<file path="src/rtl/saes_cipher_core_if.sv">
// saes_cipher_core_if: request/result bundle for the S-AES cipher core.
// Optional decrypt control appears only when SAES_DECRYPT_EN is defined.
//
// Handshake: the master raises start with din/k0/k1/k2 (and decrypt) valid.
// The core samples them only while idle, raises busy for the next two cycles,
// then pulses done for exactly one cycle with dout valid. dout holds until
// the next done. start seen while busy is dropped, not queued.
interface saes_cipher_core_if;
  logic        start;
  logic [15:0] din;
  logic [15:0] k0;
  logic [15:0] k1;
  logic [15:0] k2;
`ifdef SAES_DECRYPT_EN
  logic        decrypt;
`endif
  logic [15:0] dout;
  logic        busy;
  logic        done;
  logic [1:0]  fsm_state;

`ifdef SAES_DECRYPT_EN
  modport master (output start, din, k0, k1, k2, decrypt,
                  input  dout, busy, done, fsm_state);
  modport slave  (input  start, din, k0, k1, k2, decrypt,
                  output dout, busy, done, fsm_state);
`else
  modport master (output start, din, k0, k1, k2,
                  input  dout, busy, done, fsm_state);
  modport slave  (input  start, din, k0, k1, k2,
                  output dout, busy, done, fsm_state);
`endif
endinterface

</file>
<file path="src/rtl/saes_cipher_core.sv">
// saes_cipher_core: iterative 16-bit simplified-AES datapath, one round per
// clock, start/busy/done handshake. Define SAES_DECRYPT_EN to add the
// decrypt port and the inverse datapath; the default build is encrypt-only.
module saes_cipher_core (
  input  logic               clk,
  input  logic               nrst,
  saes_cipher_core_if.slave  bus
);

  typedef enum logic [1:0] {
    IDLE = 2'd0,
    RND1 = 2'd1,
    RND2 = 2'd2
  } state_t;

  state_t      state, next_state;
  logic [15:0] st, st_d;
  logic [15:0] k1_lat, k1_d;
  // Key used in the final round: k2 for encrypt, k0 for decrypt.
  logic [15:0] klast_lat, klast_d;
  logic [15:0] dout_r, dout_d;
  logic        busy_r, busy_d;
  logic        done_r, done_d;
  logic [15:0] enc_r1, enc_r2;

  function automatic logic [3:0] sbox(input logic [3:0] x);
    case (x)
      4'h0: sbox = 4'h9;  4'h1: sbox = 4'h4;  4'h2: sbox = 4'hA;  4'h3: sbox = 4'hB;
      4'h4: sbox = 4'hD;  4'h5: sbox = 4'h1;  4'h6: sbox = 4'h8;  4'h7: sbox = 4'h5;
      4'h8: sbox = 4'h6;  4'h9: sbox = 4'h2;  4'hA: sbox = 4'h0;  4'hB: sbox = 4'h3;
      4'hC: sbox = 4'hC;  4'hD: sbox = 4'hE;  4'hE: sbox = 4'hF;  default: sbox = 4'h7;
    endcase
  endfunction

  function automatic logic [15:0] nib_sub(input logic [15:0] x);
    nib_sub = {sbox(x[15:12]), sbox(x[11:8]), sbox(x[7:4]), sbox(x[3:0])};
  endfunction

  // ShiftRows on a 2x2 state only exchanges s1 and s3.
  function automatic logic [15:0] shift_rows(input logic [15:0] x);
    shift_rows = {x[15:12], x[3:0], x[7:4], x[11:8]};
  endfunction

  // Multiply by x in GF(2^4) modulo x^4+x+1.
  function automatic logic [3:0] gf_x2(input logic [3:0] a);
    gf_x2 = {a[2:0], 1'b0} ^ (a[3] ? 4'h3 : 4'h0);
  endfunction

  function automatic logic [3:0] gf_x4(input logic [3:0] a);
    gf_x4 = gf_x2(gf_x2(a));
  endfunction

  function automatic logic [15:0] mix_cols(input logic [15:0] x);
    mix_cols = {x[15:12] ^ gf_x4(x[11:8]), gf_x4(x[15:12]) ^ x[11:8],
                x[7:4]   ^ gf_x4(x[3:0]),  gf_x4(x[7:4])   ^ x[3:0]};
  endfunction

  assign enc_r1 = mix_cols(shift_rows(nib_sub(st))) ^ k1_lat;
  assign enc_r2 = shift_rows(nib_sub(st)) ^ klast_lat;

`ifdef SAES_DECRYPT_EN
  logic        dec_lat, dec_d;
  logic [15:0] dec_r1, dec_r2;

  function automatic logic [3:0] inv_sbox(input logic [3:0] x);
    case (x)
      4'h0: inv_sbox = 4'hA;  4'h1: inv_sbox = 4'h5;  4'h2: inv_sbox = 4'h9;  4'h3: inv_sbox = 4'hB;
      4'h4: inv_sbox = 4'h1;  4'h5: inv_sbox = 4'h7;  4'h6: inv_sbox = 4'h8;  4'h7: inv_sbox = 4'hF;
      4'h8: inv_sbox = 4'h6;  4'h9: inv_sbox = 4'h0;  4'hA: inv_sbox = 4'h2;  4'hB: inv_sbox = 4'h3;
      4'hC: inv_sbox = 4'hC;  4'hD: inv_sbox = 4'h4;  4'hE: inv_sbox = 4'hD;  default: inv_sbox = 4'hE;
    endcase
  endfunction

  function automatic logic [15:0] inv_nib_sub(input logic [15:0] x);
    inv_nib_sub = {inv_sbox(x[15:12]), inv_sbox(x[11:8]), inv_sbox(x[7:4]), inv_sbox(x[3:0])};
  endfunction

  // 9*a = 8*a ^ a
  function automatic logic [3:0] gf_x9(input logic [3:0] a);
    gf_x9 = gf_x2(gf_x4(a)) ^ a;
  endfunction

  function automatic logic [15:0] inv_mix_cols(input logic [15:0] x);
    inv_mix_cols = {gf_x9(x[15:12]) ^ gf_x2(x[11:8]), gf_x2(x[15:12]) ^ gf_x9(x[11:8]),
                    gf_x9(x[7:4])   ^ gf_x2(x[3:0]),  gf_x2(x[7:4])   ^ gf_x9(x[3:0])};
  endfunction

  assign dec_r1 = inv_mix_cols(inv_nib_sub(shift_rows(st)) ^ k1_lat);
  assign dec_r2 = inv_nib_sub(shift_rows(st)) ^ klast_lat;

  // Direction flag captured at acceptance and held for the transaction.
  always_ff @(posedge clk) begin
    if (!nrst) dec_lat <= 1'b0;
    else       dec_lat <= dec_d;
  end
`endif

  // Next-state and datapath updates; every target defaults to holding.
  always_comb begin
    next_state = state;
    st_d       = st;
    k1_d       = k1_lat;
    klast_d    = klast_lat;
    dout_d     = dout_r;
    busy_d     = busy_r;
    done_d     = 1'b0;
`ifdef SAES_DECRYPT_EN
    dec_d      = dec_lat;
`endif
    case (state)
      IDLE: begin
        if (bus.start) begin
`ifdef SAES_DECRYPT_EN
          dec_d   = bus.decrypt;
          st_d    = bus.din ^ (bus.decrypt ? bus.k2 : bus.k0);
          klast_d = bus.decrypt ? bus.k0 : bus.k2;
`else
          st_d    = bus.din ^ bus.k0;
          klast_d = bus.k2;
`endif
          k1_d       = bus.k1;
          busy_d     = 1'b1;
          next_state = RND1;
        end
      end
      RND1: begin
`ifdef SAES_DECRYPT_EN
        st_d = dec_lat ? dec_r1 : enc_r1;
`else
        st_d = enc_r1;
`endif
        next_state = RND2;
      end
      RND2: begin
`ifdef SAES_DECRYPT_EN
        dout_d = dec_lat ? dec_r2 : enc_r2;
`else
        dout_d = enc_r2;
`endif
        done_d     = 1'b1;
        busy_d     = 1'b0;
        next_state = IDLE;
      end
      default: next_state = IDLE;
    endcase
  end

  // State, datapath and output registers; reset aborts any transaction.
  always_ff @(posedge clk) begin
    if (!nrst) begin
      state     <= IDLE;
      st        <= 16'h0000;
      k1_lat    <= 16'h0000;
      klast_lat <= 16'h0000;
      dout_r    <= 16'h0000;
      busy_r    <= 1'b0;
      done_r    <= 1'b0;
    end else begin
      state     <= next_state;
      st        <= st_d;
      k1_lat    <= k1_d;
      klast_lat <= klast_d;
      dout_r    <= dout_d;
      busy_r    <= busy_d;
      done_r    <= done_d;
    end
  end

  assign bus.dout      = dout_r;
  assign bus.busy      = busy_r;
  assign bus.done      = done_r;
  assign bus.fsm_state = state;

endmodule

</file>
<file path="src/flat_wrapper.sv">
// flat-port wrapper written by rule: the top's interface ports become plain ports
module saes_cipher_core_flat 
  (clk, nrst, bus_start, bus_din, bus_k0, bus_k1, bus_k2, bus_dout, bus_busy, bus_done, bus_fsm_state);
  saes_cipher_core_if bus_i ();
  input  logic clk;
  input  logic nrst;
  input wire logic [$bits(bus_i.start)-1:0] bus_start;
  input wire logic [$bits(bus_i.din)-1:0] bus_din;
  input wire logic [$bits(bus_i.k0)-1:0] bus_k0;
  input wire logic [$bits(bus_i.k1)-1:0] bus_k1;
  input wire logic [$bits(bus_i.k2)-1:0] bus_k2;
  output wire logic [$bits(bus_i.dout)-1:0] bus_dout;
  output wire logic [$bits(bus_i.busy)-1:0] bus_busy;
  output wire logic [$bits(bus_i.done)-1:0] bus_done;
  output wire logic [$bits(bus_i.fsm_state)-1:0] bus_fsm_state;
  assign bus_i.start = bus_start;
  assign bus_i.din = bus_din;
  assign bus_i.k0 = bus_k0;
  assign bus_i.k1 = bus_k1;
  assign bus_i.k2 = bus_k2;
  assign bus_dout = bus_i.dout;
  assign bus_busy = bus_i.busy;
  assign bus_done = bus_i.done;
  assign bus_fsm_state = bus_i.fsm_state;
  saes_cipher_core u_core (.clk(clk), .nrst(nrst), .bus(bus_i));
endmodule
</file>
<file path="config.mk">
export PLATFORM = ihp-sg13g2
export DESIGN_NAME = saes_cipher_core_flat
export DESIGN_NICKNAME = d
export VERILOG_FILES = /design/src/rtl/saes_cipher_core_if.sv /design/src/rtl/saes_cipher_core.sv /design/src/flat_wrapper.sv
export SDC_FILE = /design/constraint.sdc
export NUM_CORES = 1
export LEC_CHECK = 0
export BUFFER_PORTS_ARGS = -buffer_cell sg13g2_buf_4
export CAP_MARGIN = 10
export CORE_MARGIN = 18
export CORE_UTILIZATION = 52
export CTS_BUF_LIST = sg13g2_buf_8
export DETAILED_ROUTE_END_ITERATION = 12
export PLACE_DENSITY = 0.79
export REMOVE_ABC_BUFFERS = 1
export SLEW_MARGIN = 5
export SYNTH_ARGS = -nofsm -noshare
export SYNTH_HDL_FRONTEND = slang
export SYNTH_SLANG_ARGS = --single-unit
</file>
<file path="constraint.sdc">
create_clock -name clk -period 1.3 [get_ports clk]
set_input_delay 0 -clock clk [delete_from_list [all_inputs] [get_ports clk]]
set_output_delay 0 -clock clk [all_outputs]
set_load 0.05 [all_outputs]
</file>
* Word level (Yosys, flattened, before mapping)
Memories as Yosys holds them, arrays and structs flattened. A register that Yosys moved wholly into a read port is not among the register bits. Cells that the tools add are included.
Operators by class: equality and inequality tests 3, multiplexer cells 31, bitwise logic cells 15, reduce and logical (&&, ||, !) cells 6
Operators by type and width (number):
- 4-bit 2-to-1 mux | 16
- 16-bit bitwise XOR | 3
- 4-bit bitwise XOR | 12
- 16-bit one-hot mux with 2 select lines | 1
- 2-bit 2-to-1 mux | 9
- 16-bit 2-to-1 mux | 1
- 2-bit AND reduction | 3
- 2-bit one-hot mux with 2 select lines | 1
- 2-bit nonzero test | 2
- 2-bit by 1-bit equality test with 1-bit output (second input constant) | 1
- 2-bit equality test (second input constant) | 1
- 2-bit logical NOT | 1
- 1-bit 2-to-1 mux | 2
- 2-bit != test (second input constant) | 1
- 1-bit one-hot mux with 2 select lines | 1
Word-level totals: register bits after elaboration 68, ROM bits 512, memories kept 8
Memory list:
- (no name shown) | depth 16, bits a word 4, read ports 1, clocked after memory_dff 1, write ports 0, line saes_cipher_core.sv:27 | case (x)
- (no name shown) | depth 16, bits a word 4, read ports 1, clocked after memory_dff 1, write ports 0, line saes_cipher_core.sv:27
- (no name shown) | depth 16, bits a word 4, read ports 1, clocked after memory_dff 1, write ports 0, line saes_cipher_core.sv:27
- (no name shown) | depth 16, bits a word 4, read ports 1, clocked after memory_dff 1, write ports 0, line saes_cipher_core.sv:27
- (no name shown) | depth 16, bits a word 4, read ports 1, clocked after memory_dff 1, write ports 0, line saes_cipher_core.sv:27
- (no name shown) | depth 16, bits a word 4, read ports 1, clocked after memory_dff 1, write ports 0, line saes_cipher_core.sv:27
- +2 memories

* Logic depth before layout (Yosys ltp)
Gate-level depths: netlist of run 1.
depth in word-level cells 9, depth in mapped cells 10

* Worst setup path before layout of run 1
OpenSTA, ideal clock, no wires.
path type register to register, start point register u_core.state[0], in the netlist u_core.bus.fsm_state[0], end point register with a tool-made name, arrival time 1.257 ns, setup slack -0.075 ns, stages on the path, launching flop included 9, buffers on the path 3, cell sequence dfrbpq_1 buf_8 nor2b_1 buf_4 mux2_2 and2_1 buf_4 mux2_1 a21o_1
RTL lines:
- start: declaration | line saes_cipher_core.sv:16 | state_t state, next_state;
- start signal: assignment | line saes_cipher_core.sv:159 | state <= next_state;

==> impl_metrics.env, run 1 <==
export IMPL_dieArea_um2=26100
export IMPL_r2r_slack_ns=0.03
export IMPL_power_density_nw_per_um2=649
export IMPL_drive_gt1_frac=0.220
export IMPL_overflow=0
export IMPL_synth_top_cells_by_count="dfrbpq_1 (84), o21ai_1 (62), xnor2_1 (55)"
export IMPL_cp_max_fo=5
export IMPL_setup_ws_ns=0.0318
export IMPL_grt_total_usage=0.0884
export IMPL_ys_ff_latch=84
export IMPL_ir_drop_uv=15600
export IMPL_report_final_slew_viol_count=0
export IMPL_whs_path_depth=3
export IMPL_routed_wl_um=16900
export IMPL_fillCellCount=632
export IMPL_fin_skew_ns=0.00464
export IMPL_synthCells=468
export IMPL_wl_per_cell_um=23.0
export IMPL_fin_area_um2=11300
export IMPL_ant_nets=0
export IMPL_post_dp_cell_area_um2=10000
export IMPL_n_antenna_cell=0
export IMPL_utilization=0.743
export IMPL_synth_top_area_share=0.502
export IMPL_port_buffers=86
export IMPL_hold_end="u_core.bus.fsm_state[1]$_SDFFE_PN0P_"
export IMPL_crit_top_cell="xnor2_1"
export IMPL_ys_flop_type="dfrbpq_1"
export IMPL_ios=87
export IMPL_grt_pass1_wl_um=26100
export IMPL_fp_dieH_um=162
export IMPL_yosysTopAreaCell="dfrbpq_1"
export IMPL_synth_area_top_cells="dfrbpq_1 (50%), xnor2_1 (9.7%), o21ai_1 (6.9%), a21oi_1 (4.9%), nand2_1 (4.5%)"
export IMPL_start_util=0.541
export IMPL_synth_cell_types=39
export IMPL_rr_worst_depth=7
export IMPL_drt_first_pass_iters=4
export IMPL_end_kind="register"
export IMPL_rows=32
export IMPL_place_inst=653
export IMPL_regArea_um2=4130
export IMPL_crit_arrival_ns=1.34
export IMPL_post_route_drc_count=0
export IMPL_dp_slack_ns=-0.0408
export IMPL_die_w_um=162
export IMPL_tap_cells=0
export IMPL_vias_per_cell=5.31
export IMPL_syn_avg_cell_area_um2=17.5
export IMPL_synthesis_area_um2=8200
export IMPL_rsz0062_at_grt="true"
export IMPL_syn_to_final_growth_pct=37.4
export IMPL_yosysSeqAreaShare=0.502
export IMPL_first_global_vias=4004
export IMPL_root_buffer="buf_8"
export IMPL_post_dp_hpwl_um=13100
export IMPL_antenna_found_initial=0
export IMPL_worstMarginPinSlew_ns=0.232
export IMPL_grt_max_degree=17
export IMPL_max_freq_mhz=789
export IMPL_status="complete, but fails checks"
export IMPL_layout_min_cycle_time_ns=1.27
export IMPL_fin_crit_sh=0.976
export IMPL_power_leakage_nw=335
export IMPL_nNetsFinal=793
export IMPL_htreeDepth=4
export IMPL_worst_skew_pair_late_latency_ns=0.23
export IMPL_finalSetupViolCount=0
export IMPL_cp_slowest_cell="dfrbpq_2"
export IMPL_yosys_warnings=1
export IMPL_gp_congestion=0.524
export IMPL_min_from="nrst"
export IMPL_yosysMostFrequentCell="dfrbpq_1"
export IMPL_cap_violations=0
export IMPL_cts_buffers=17
export IMPL_tritoncts="done"
export IMPL_drt_iter0_drc=299
export IMPL_critPathMaxStageDelay_ns=0.20
export IMPL_violations="max-fanout violations"
export IMPL_vias=3907
export IMPL_clk_pin_slew_ns=0.03
export IMPL_cts_sinks=84
export IMPL_cp_start_kind="register"
export IMPL_hold_viol_final=0
export IMPL_cts_buffer_depth=2
export IMPL_critPathKind="register to register"
export IMPL_worstPathRequired_ns=1.37
export IMPL_multi_input_area_um2=3570
export IMPL_stdcell_count=736
export IMPL_min_path_type="input port to register"
export IMPL_drv_fanout=1
export IMPL_crit_chain="xnor2_1 > xnor2_1 > a22oi_1 > nand2_2 > inv_4 > xnor2_1 > a221oi_1"
export IMPL_relSlewSlack=0.908
export IMPL_core_um2=15200
metal layers:
layer / up-vias / track usage / routed length, um
Metal5: - / 0 / 0
Metal4: 0 / 0.000870 / 654
Metal3: 95 / 0.133 / 7140
Metal2: 1719 / 0.231 / 9130
Metal1: 2093 / - / -
worst max-delay path, delay by kind of cell (launching register included):
kind | cells | cell delay (ns)
simple gates | 1 | 0.16
xor+xnor | 3 | 0.35
flops | 1 | 0.20
buf+inv | 1 | 0.05
compound gates | 2 | 0.36
cell type report:
class,count,share of cell area
Inverter,20,0.0124
Clock inverter,12,0.00580
Sequential cell,84,0.366
Tie cell,84,0.0541
Clock buffer,17,0.0356
Timing Repair Buffer,190,0.209
Multi-Input combinational cell,329,0.317
worst max path at each step:
stage | endpoint | slack [ns]
CTS | register | 0.0002
global placement | register | 0.03
finish | register | 0.03
floorplan | register | -1.01
global route | register | -0.07
detailed placement | register | -0.04
cell usage in the layout (no fill, tap or decap), types with 15 or more instances in the layout:
cell type      netlist  final
buf_2                3     15
tiehi                1     84
a21oi_1             44     41
buf_1               16     55
o21ai_1             62     62
nand2_1             51     51
xor2_1              15     15
xnor2_1             55     55
buf_4                8     86
inv_1               11     23
buf_8                7     19
nor2_1              18     17
dfrbpq_1            84     78
dlygate4sd3_1        0     32
kinds of logic (layout without fill, tap and decap cells):
| group | Yosys count | count (layout) | share of synthesized area |
|---|---|---|---|
| AO/OA/AOI/OAI | 132 | 132 | 0.159 |
| AND/OR/NAND/NOR | 116 | 116 | 0.122 |
| flip-flops | 84 | 84 | 0.502 |
| XOR/XNOR | 70 | 70 | 0.124 |
| buffers and inverters | 54 | 239 | 0.0684 |
| multiplexers | 11 | 11 | 0.0248 |
| other | 1 | 84 | 0.000885 |
metrics by stage:
step	hold slack [ns]	TNS, ns	total power, mW
CTS	0.0431	0	7.25
global placement	0.172	0	5.45
global route	0.0694	-0.169	7.61
floorplan	0.106	-43.66	5.01
detailed placement	0.176	-0.104	5.49
finish	0.0696	0	7.32
power by group:
group | switching [mW] | internal [mW]
Combinational | 0.785 | 0.768
Clock | 0.706 | 0.980
Sequential | 0.166 | 3.91
Total | 1.66 | 5.66
repair_timing:
action                                  4_1_cts  5_1_grt
hold buffers                                 32        0
setup buffers                                 4       18
pin swaps                                     0       18
gates resized for setup                       4       24
hold endpoints to repair                     32        0
endpoints found under the setup margin       10       18
Power figures use the tool's default switching activity.
==> inputs of run 2 (changes only) <==
- GPL_ROUTABILITY_DRIVEN: not set -> 0
- SETUP_SLACK_MARGIN: not set -> 0.15
==> impl_metrics.env, run 2 (synthesized netlist as in run 1, its figures left out) <==
export IMPL_cts_buffers=17
export IMPL_grt_metal3_usage=0.138
export IMPL_worstPathRequired_ns=1.39
export IMPL_grt_max_degree=17
export IMPL_crit_chain="buf_8 > nor2_1 > o21ai_1 > and2_2 > and2_2 > buf_1 > buf_1 > o21ai_1 > a221oi_1"
export IMPL_regArea_um2=4140
export IMPL_hold_viol_final=0
export IMPL_hold_slack_ns=0.0549
export IMPL_r2r_start="u_core.bus.fsm_state[0]$_SDFFE_PN0P_"
export IMPL_rr_worst_depth=9
export IMPL_cp_slowest_cell="dfrbpq_2"
export IMPL_tritoncts="done"
export IMPL_layout_commonest_cell="buf_4"
export IMPL_utilization=0.790
export IMPL_whs_path_depth=3
export IMPL_worstMarginPinSlew_ns=0.254
export IMPL_cts_buffer_depth=2
export IMPL_max_freq_mhz=721
export IMPL_cts_sinks=84
export IMPL_setup_ws_ns=-0.0872
export IMPL_relSlewSlack=0.899
export IMPL_cp_top_family="compound AO/OA/AOI/OAI gates"
export IMPL_post_route_drc_count=0
export IMPL_power_leakage_nw=314
export IMPL_first_global_vias=4207
export IMPL_drt_first_pass_iters=4
export IMPL_r2r_slack_ns=-0.09
export IMPL_ir_drop_uv=18100
export IMPL_fillCellCount=540
export IMPL_final_cell_mix="buf_4 (90), buf_1 (87), tiehi (84), dfrbpq_1 (71), o21ai_1 (62)"
export IMPL_post_dp_hpwl_um=13100
export IMPL_power_density_nw_per_um2=638
export IMPL_vias_per_cell=5.59
export IMPL_metal4_usage=0.00139
export IMPL_rows=32
export IMPL_fin_crit_sh=1.07
export IMPL_min_from="nrst"
export IMPL_start_util=0.541
export IMPL_fp_dieH_um=162
export IMPL_vias=4418
export IMPL_end_kind="register"
export IMPL_grt_most_used_layer="Metal2"
export IMPL_ios=87
export IMPL_status="complete, but fails checks"
export IMPL_drt_iter0_drc=414
export IMPL_dp_slack_ns=-0.0408
export IMPL_n_antenna_cell=0
export IMPL_drive_gt1_frac=0.266
export IMPL_hold_end="u_core.bus.fsm_state[1]$_SDFFE_PN0P_"
export IMPL_cap_violations=0
export IMPL_nNetsFinal=847
export IMPL_die_w_um=162
export IMPL_multi_input_area_um2=3660
export IMPL_min_path_type="input port to register"
export IMPL_grt_total_usage=0.0936
export IMPL_report_final_slew_viol_count=0
export IMPL_core_um2=15200
export IMPL_syn_to_final_growth_pct=45.9
export IMPL_grt_pass1_wl_um=27600
export IMPL_routed_wl_um=19800
export IMPL_layout_min_cycle_time_ns=1.39
export IMPL_root_buffer="buf_8"
export IMPL_antenna_found_initial=0
export IMPL_fin_area_um2=12000
export IMPL_fin_skew_ns=0.0110
export IMPL_grtUsagemetal2=0.248
export IMPL_wl_per_cell_um=25.1
export IMPL_overflow=0
export IMPL_ant_nets=0
export IMPL_clk_pin_slew_ns=0.03
export IMPL_htreeDepth=4
export IMPL_tap_cells=0
export IMPL_violations="max-fanout violations, negative setup slack"
export IMPL_cp_num_buf_inv=3
export IMPL_post_dp_cell_area_um2=10000
export IMPL_finalSetupViolCount=5
export IMPL_worst_skew_pair_late_latency_ns=0.23
export IMPL_drv_fanout=1
export IMPL_port_buffers=86
export IMPL_critPathKind="register to register"
export IMPL_cp_max_fo=7
export IMPL_rsz0062_at_grt="true"
export IMPL_cp_start_kind="register"
export IMPL_crit_arrival_ns=1.47
export IMPL_dieArea_um2=26100
export IMPL_critPathMaxStageDelay_ns=0.24
## run 2: per-layer routing
metal	routed length, um	vias up	share of wire
Metal5	48	-	0.0024
Metal4	1300	6	0.065
Metal3	7940	214	0.40
Metal2	10500	2002	0.53
Metal1	-	2196	-
## run 2: how the worst max path moves through the flow
stage	start	endpoint	depth (start not counted)
after global routing	u_core.bus.fsm_state[0]$_SDFFE_PN0P_	register	9
final	u_core.bus.fsm_state[0]$_SDFFE_PN0P_	register	9
after global placement	u_core.bus.fsm_state[1]$_SDFFE_PN0P_	register	7
after floorplan	u_core.bus.fsm_state[0]$_SDFFE_PN0P_	register	6
after CTS	u_core.bus.fsm_state[1]$_SDFFE_PN0P_	register	8
after detailed placement	u_core.bus.fsm_state[1]$_SDFFE_PN0P_	register	7
## run 2: repair_timing
| action | in CTS | in global routing |
|---|---|---|
| hold endpoints to repair | 32 | 0 |
| pin swaps | 36 | 37 |
| resized for setup | 38 | 58 |
| setup endpoints to repair | 29 | 53 |
| setup buffers | 43 | 33 |
| hold buffers | 32 | 0 |
## run 2: final cells by class
type	instances	area share
clock buffers	17	0.0335
clock inverters	12	0.00546
repair buffers	244	0.246
multi-input cells	329	0.306
flip-flops and latches	84	0.346
inverters	20	0.0127
tie cells	84	0.0510
## run 2: worst min-delay path, delay by kind of cell
| kind | cells | cell delay, ns |
|---|---|---|
| buffers and inverters | 2 | 0.16 |
| AND/OR/NAND/NOR | 1 | 0.09 |
## run 2: where the power goes
part	switching [mW]	internal (mW)	total, mW
Combinational	0.917	0.910	1.83
Clock	0.730	0.980	1.71
Sequential	0.173	3.93	4.10
Total	1.82	5.82	7.64
## run 2: metrics by stage
stage                     std cells  setup TNS [ns]  power (mW)
final                           790          -0.234        7.64
after global routing            790           -1.19        7.92
after CTS                       757               0        7.39
after detailed placement        653          -0.104        5.49
after global placement          653               0        5.45
after floorplan                 517          -43.66        5.01
==> inputs of run 3 (changes only) <==
- ABC_AREA: not set -> 1
- CORE_UTILIZATION: 52 -> 53
- PLACE_DENSITY: 0.79 -> 0.8
==> impl_metrics.env, run 3 <==
export IMPL_synthesis_area_um2=8610
export IMPL_antenna_found_initial=0
export IMPL_clkPwrFrac=0.238
export IMPL_port_buffers=86
export IMPL_vias_per_cell=5.41
export IMPL_post_route_drc_count=0
export IMPL_nNetsFinal=892
export IMPL_fp_dieH_um=163
export IMPL_swShare=0.232
export IMPL_critPathMaxStageDelay_ns=0.20
export IMPL_ant_nets=0
export IMPL_metal3WireLength_um=7430
export IMPL_fillCellCount=632
export IMPL_min_path_type="input port to register"
export IMPL_crit_arrival_ns=1.38
export IMPL_utilization=0.757
export IMPL_synth_area_top_cells="dfrbpq_1 (48%), xor2_1 (8.1%), nand2_1 (7.8%), a21oi_1 (6.5%), o21ai_1 (6.3%)"
export IMPL_cap_violations=0
export IMPL_cp_start_kind="register"
export IMPL_yosysMostFrequentCell="nand2_1"
export IMPL_hold_viol_final=1
export IMPL_yosysSeqAreaShare=0.478
export IMPL_pwr_share_seq=0.564
export IMPL_ir_drop_uv=12900
export IMPL_drive_gt1_frac=0.261
export IMPL_synth_top_cells_by_count="nand2_1 (92), dfrbpq_1 (84), inv_1 (82)"
export IMPL_max_freq_mhz=787
export IMPL_violations="negative hold slack, max-fanout violations"
export IMPL_finalSetupViolCount=0
export IMPL_grt_total_usage=0.0968
export IMPL_vias=4519
export IMPL_metal2Wirelength_um=10600
export IMPL_ys_ff_latch=84
export IMPL_yosysTopAreaCell="dfrbpq_1"
export IMPL_stdcell_count=835
export IMPL_wl_metal4_um=833
export IMPL_wl_per_cell_um=22.6
export IMPL_layout_min_cycle_time_ns=1.27
export IMPL_setup_ws_ns=0.0296
export IMPL_overflow=0
export IMPL_end_kind="register"
export IMPL_final_cell_mix="inv_1 (88), buf_4 (87), tiehi (84), nand2_1 (81), dfrbpq_1 (75)"
export IMPL_totalPowerFinal_mw=7.12
export IMPL_grt_max_degree=17
export IMPL_layout_commonest_cell="inv_1"
export IMPL_highest_layer="Metal5"
export IMPL_rows=33
export IMPL_cp_max_fo=6
export IMPL_n_antenna_cell=0
export IMPL_synth_top_area_share=0.478
export IMPL_synth_cell_types=25
export IMPL_drt_iter0_drc=238
export IMPL_power_density_nw_per_um2=593
export IMPL_worstPathRequired_ns=1.41
export IMPL_worstMarginPinSlew_ns=0.218
export IMPL_rsz0062_at_grt="true"
export IMPL_drt_first_pass_iters=5
export IMPL_place_inst=748
export IMPL_report_final_slew_viol_count=0
export IMPL_status="complete, but fails checks"
export IMPL_tritoncts="done"
export IMPL_dp_slack_ns=-0.0587
export IMPL_power_leakage_nw=348
export IMPL_start_util=0.543
export IMPL_die_w_um=163
export IMPL_cts_buffer_depth=2
export IMPL_crit_chain="inv_8 > nor2_2 > nor2_2 > buf_8 > inv_8 > buf_2 > o21ai_1 > a21oi_2 > nand2_2 > nand2_2 > nor2b_1 > nand2_1 > nand2_1"
export IMPL_core_um2=15900
export IMPL_dieArea_um2=26700
export IMPL_clk_pin_slew_ns=0.03
export IMPL_first_global_vias=4418
export IMPL_routed_wl_um=18900
export IMPL_cp_slowest_cell="dfrbpq_2"
export IMPL_worst_skew_pair_late_latency_ns=0.23
export IMPL_hold_slack_ns=-0.00115
export IMPL_ys_flop_type="dfrbpq_1"
export IMPL_p_comb_frac=0.198
export IMPL_syn_avg_cell_area_um2=15.1
export IMPL_cts_buffers=17
export IMPL_tap_cells=0
export IMPL_synthCells=572
export IMPL_post_dp_hpwl_um=13400
export IMPL_grt_pass1_wl_um=29100
export IMPL_root_buffer="buf_8"
export IMPL_critPathKind="register to register"
export IMPL_htreeDepth=4
export IMPL_syn_to_final_growth_pct=39.4
export IMPL_p_switching_mw=1.65
export IMPL_cts_sinks=84
export IMPL_p_int_mw=5.47
export IMPL_fin_skew_ns=0.00389
export IMPL_ios=87
export IMPL_drv_fanout=1
export IMPL_fin_crit_sh=0.977
export IMPL_yosys_warnings=1
export IMPL_relSlewSlack=0.913
run 3: cell count changes after synthesis, sizes merged, moves of 21 or more:
| cell | delta |
|---|---|
| xor2 | +33 |
| nand3 | +21 |
| xnor2 | -39 |
| inv | +65 |
| nand2 | +60 |
| a21oi | +27 |
run 3: power groups by stage:
stage | clock (mW) | combinational (mW) | sequential (mW)
2_1_floorplan | 0 | 0.763 | 4.02
3_3_place_gp | 0 | 1.13 | 4.03
3_5_place_dp | 0 | 1.18 | 4.03
4_1_cts | 1.72 | 1.32 | 4.00
5_1_grt | 1.81 | 1.54 | 4.04
6_report | 1.69 | 1.41 | 4.02
run 3: stage by stage:
stage               area (um^2)  TNS (ns)
floorplan                  8940    -18.67
global placement          10500  -0.00141
detailed placement        10500   -0.0790
CTS                       11800         0
global route              12000   -0.0972
finish                    12000         0
run 3: what timing repair did:
action	4_1_cts	5_1_grt
endpoints found under the hold margin	33	4
hold buffers	29	4
setup buffers	17	8
pin swaps	16	18
endpoints found under the setup margin	16	19
gates resized for setup	33	26
run 3: metal layers:
metal / vias up / track usage
Metal5: - / 0
Metal4: 5 / 0.00155
Metal3: 159 / 0.137
Metal2: 2058 / 0.263
Metal1: 2297 / -
run 3: final timing paths:
check | slack [ns] | to | from | cells past startpoint
worst min register to register | 0.29 | u_core.bus.busy$_SDFFE_PN0P_ | u_core.bus.busy$_SDFFE_PN0P_ | 2
worst max-delay path | 0.03 | register | u_core.bus.fsm_state[0]$_SDFFE_PN0P_ | 13
worst min-delay path | -0.001 | u_core.k1_lat[5]$_SDFFE_PN0P_ | bus_k1[5] | 3
worst max register to register | 0.03 | register | u_core.bus.fsm_state[0]$_SDFFE_PN0P_ | 13
run 3: layout make-up:
cell class / count / area, um^2 / area share
Multi-Input combinational cell: 375 / 3880 / 0.323
Clock inverter: 12 / 65.3 / 0.00544
Tie cell: 84 / 610 / 0.0508
Timing Repair Buffer: 178 / 2420 / 0.201
Inverter: 85 / 501 / 0.0417
Sequential cell: 84 / 4130 / 0.344
Clock buffer: 17 / 401 / 0.0334
run 3: cells by family (layout without fill, tap and decap cells):
group,Yosys count,count (layout),synth area share
compound gates,137,137,0.153
xor+xnor,64,64,0.108
buf+inv,112,292,0.0885
flops,84,84,0.478
other cells,1,84,0.000843
simple gates,174,174,0.172
run 3: critical path: cells and delay by family (launching register included):
family | cells | cell delay (ns)
compound gates | 2 | 0.25
buf+inv | 4 | 0.25
flops | 1 | 0.20
simple gates | 7 | 0.45
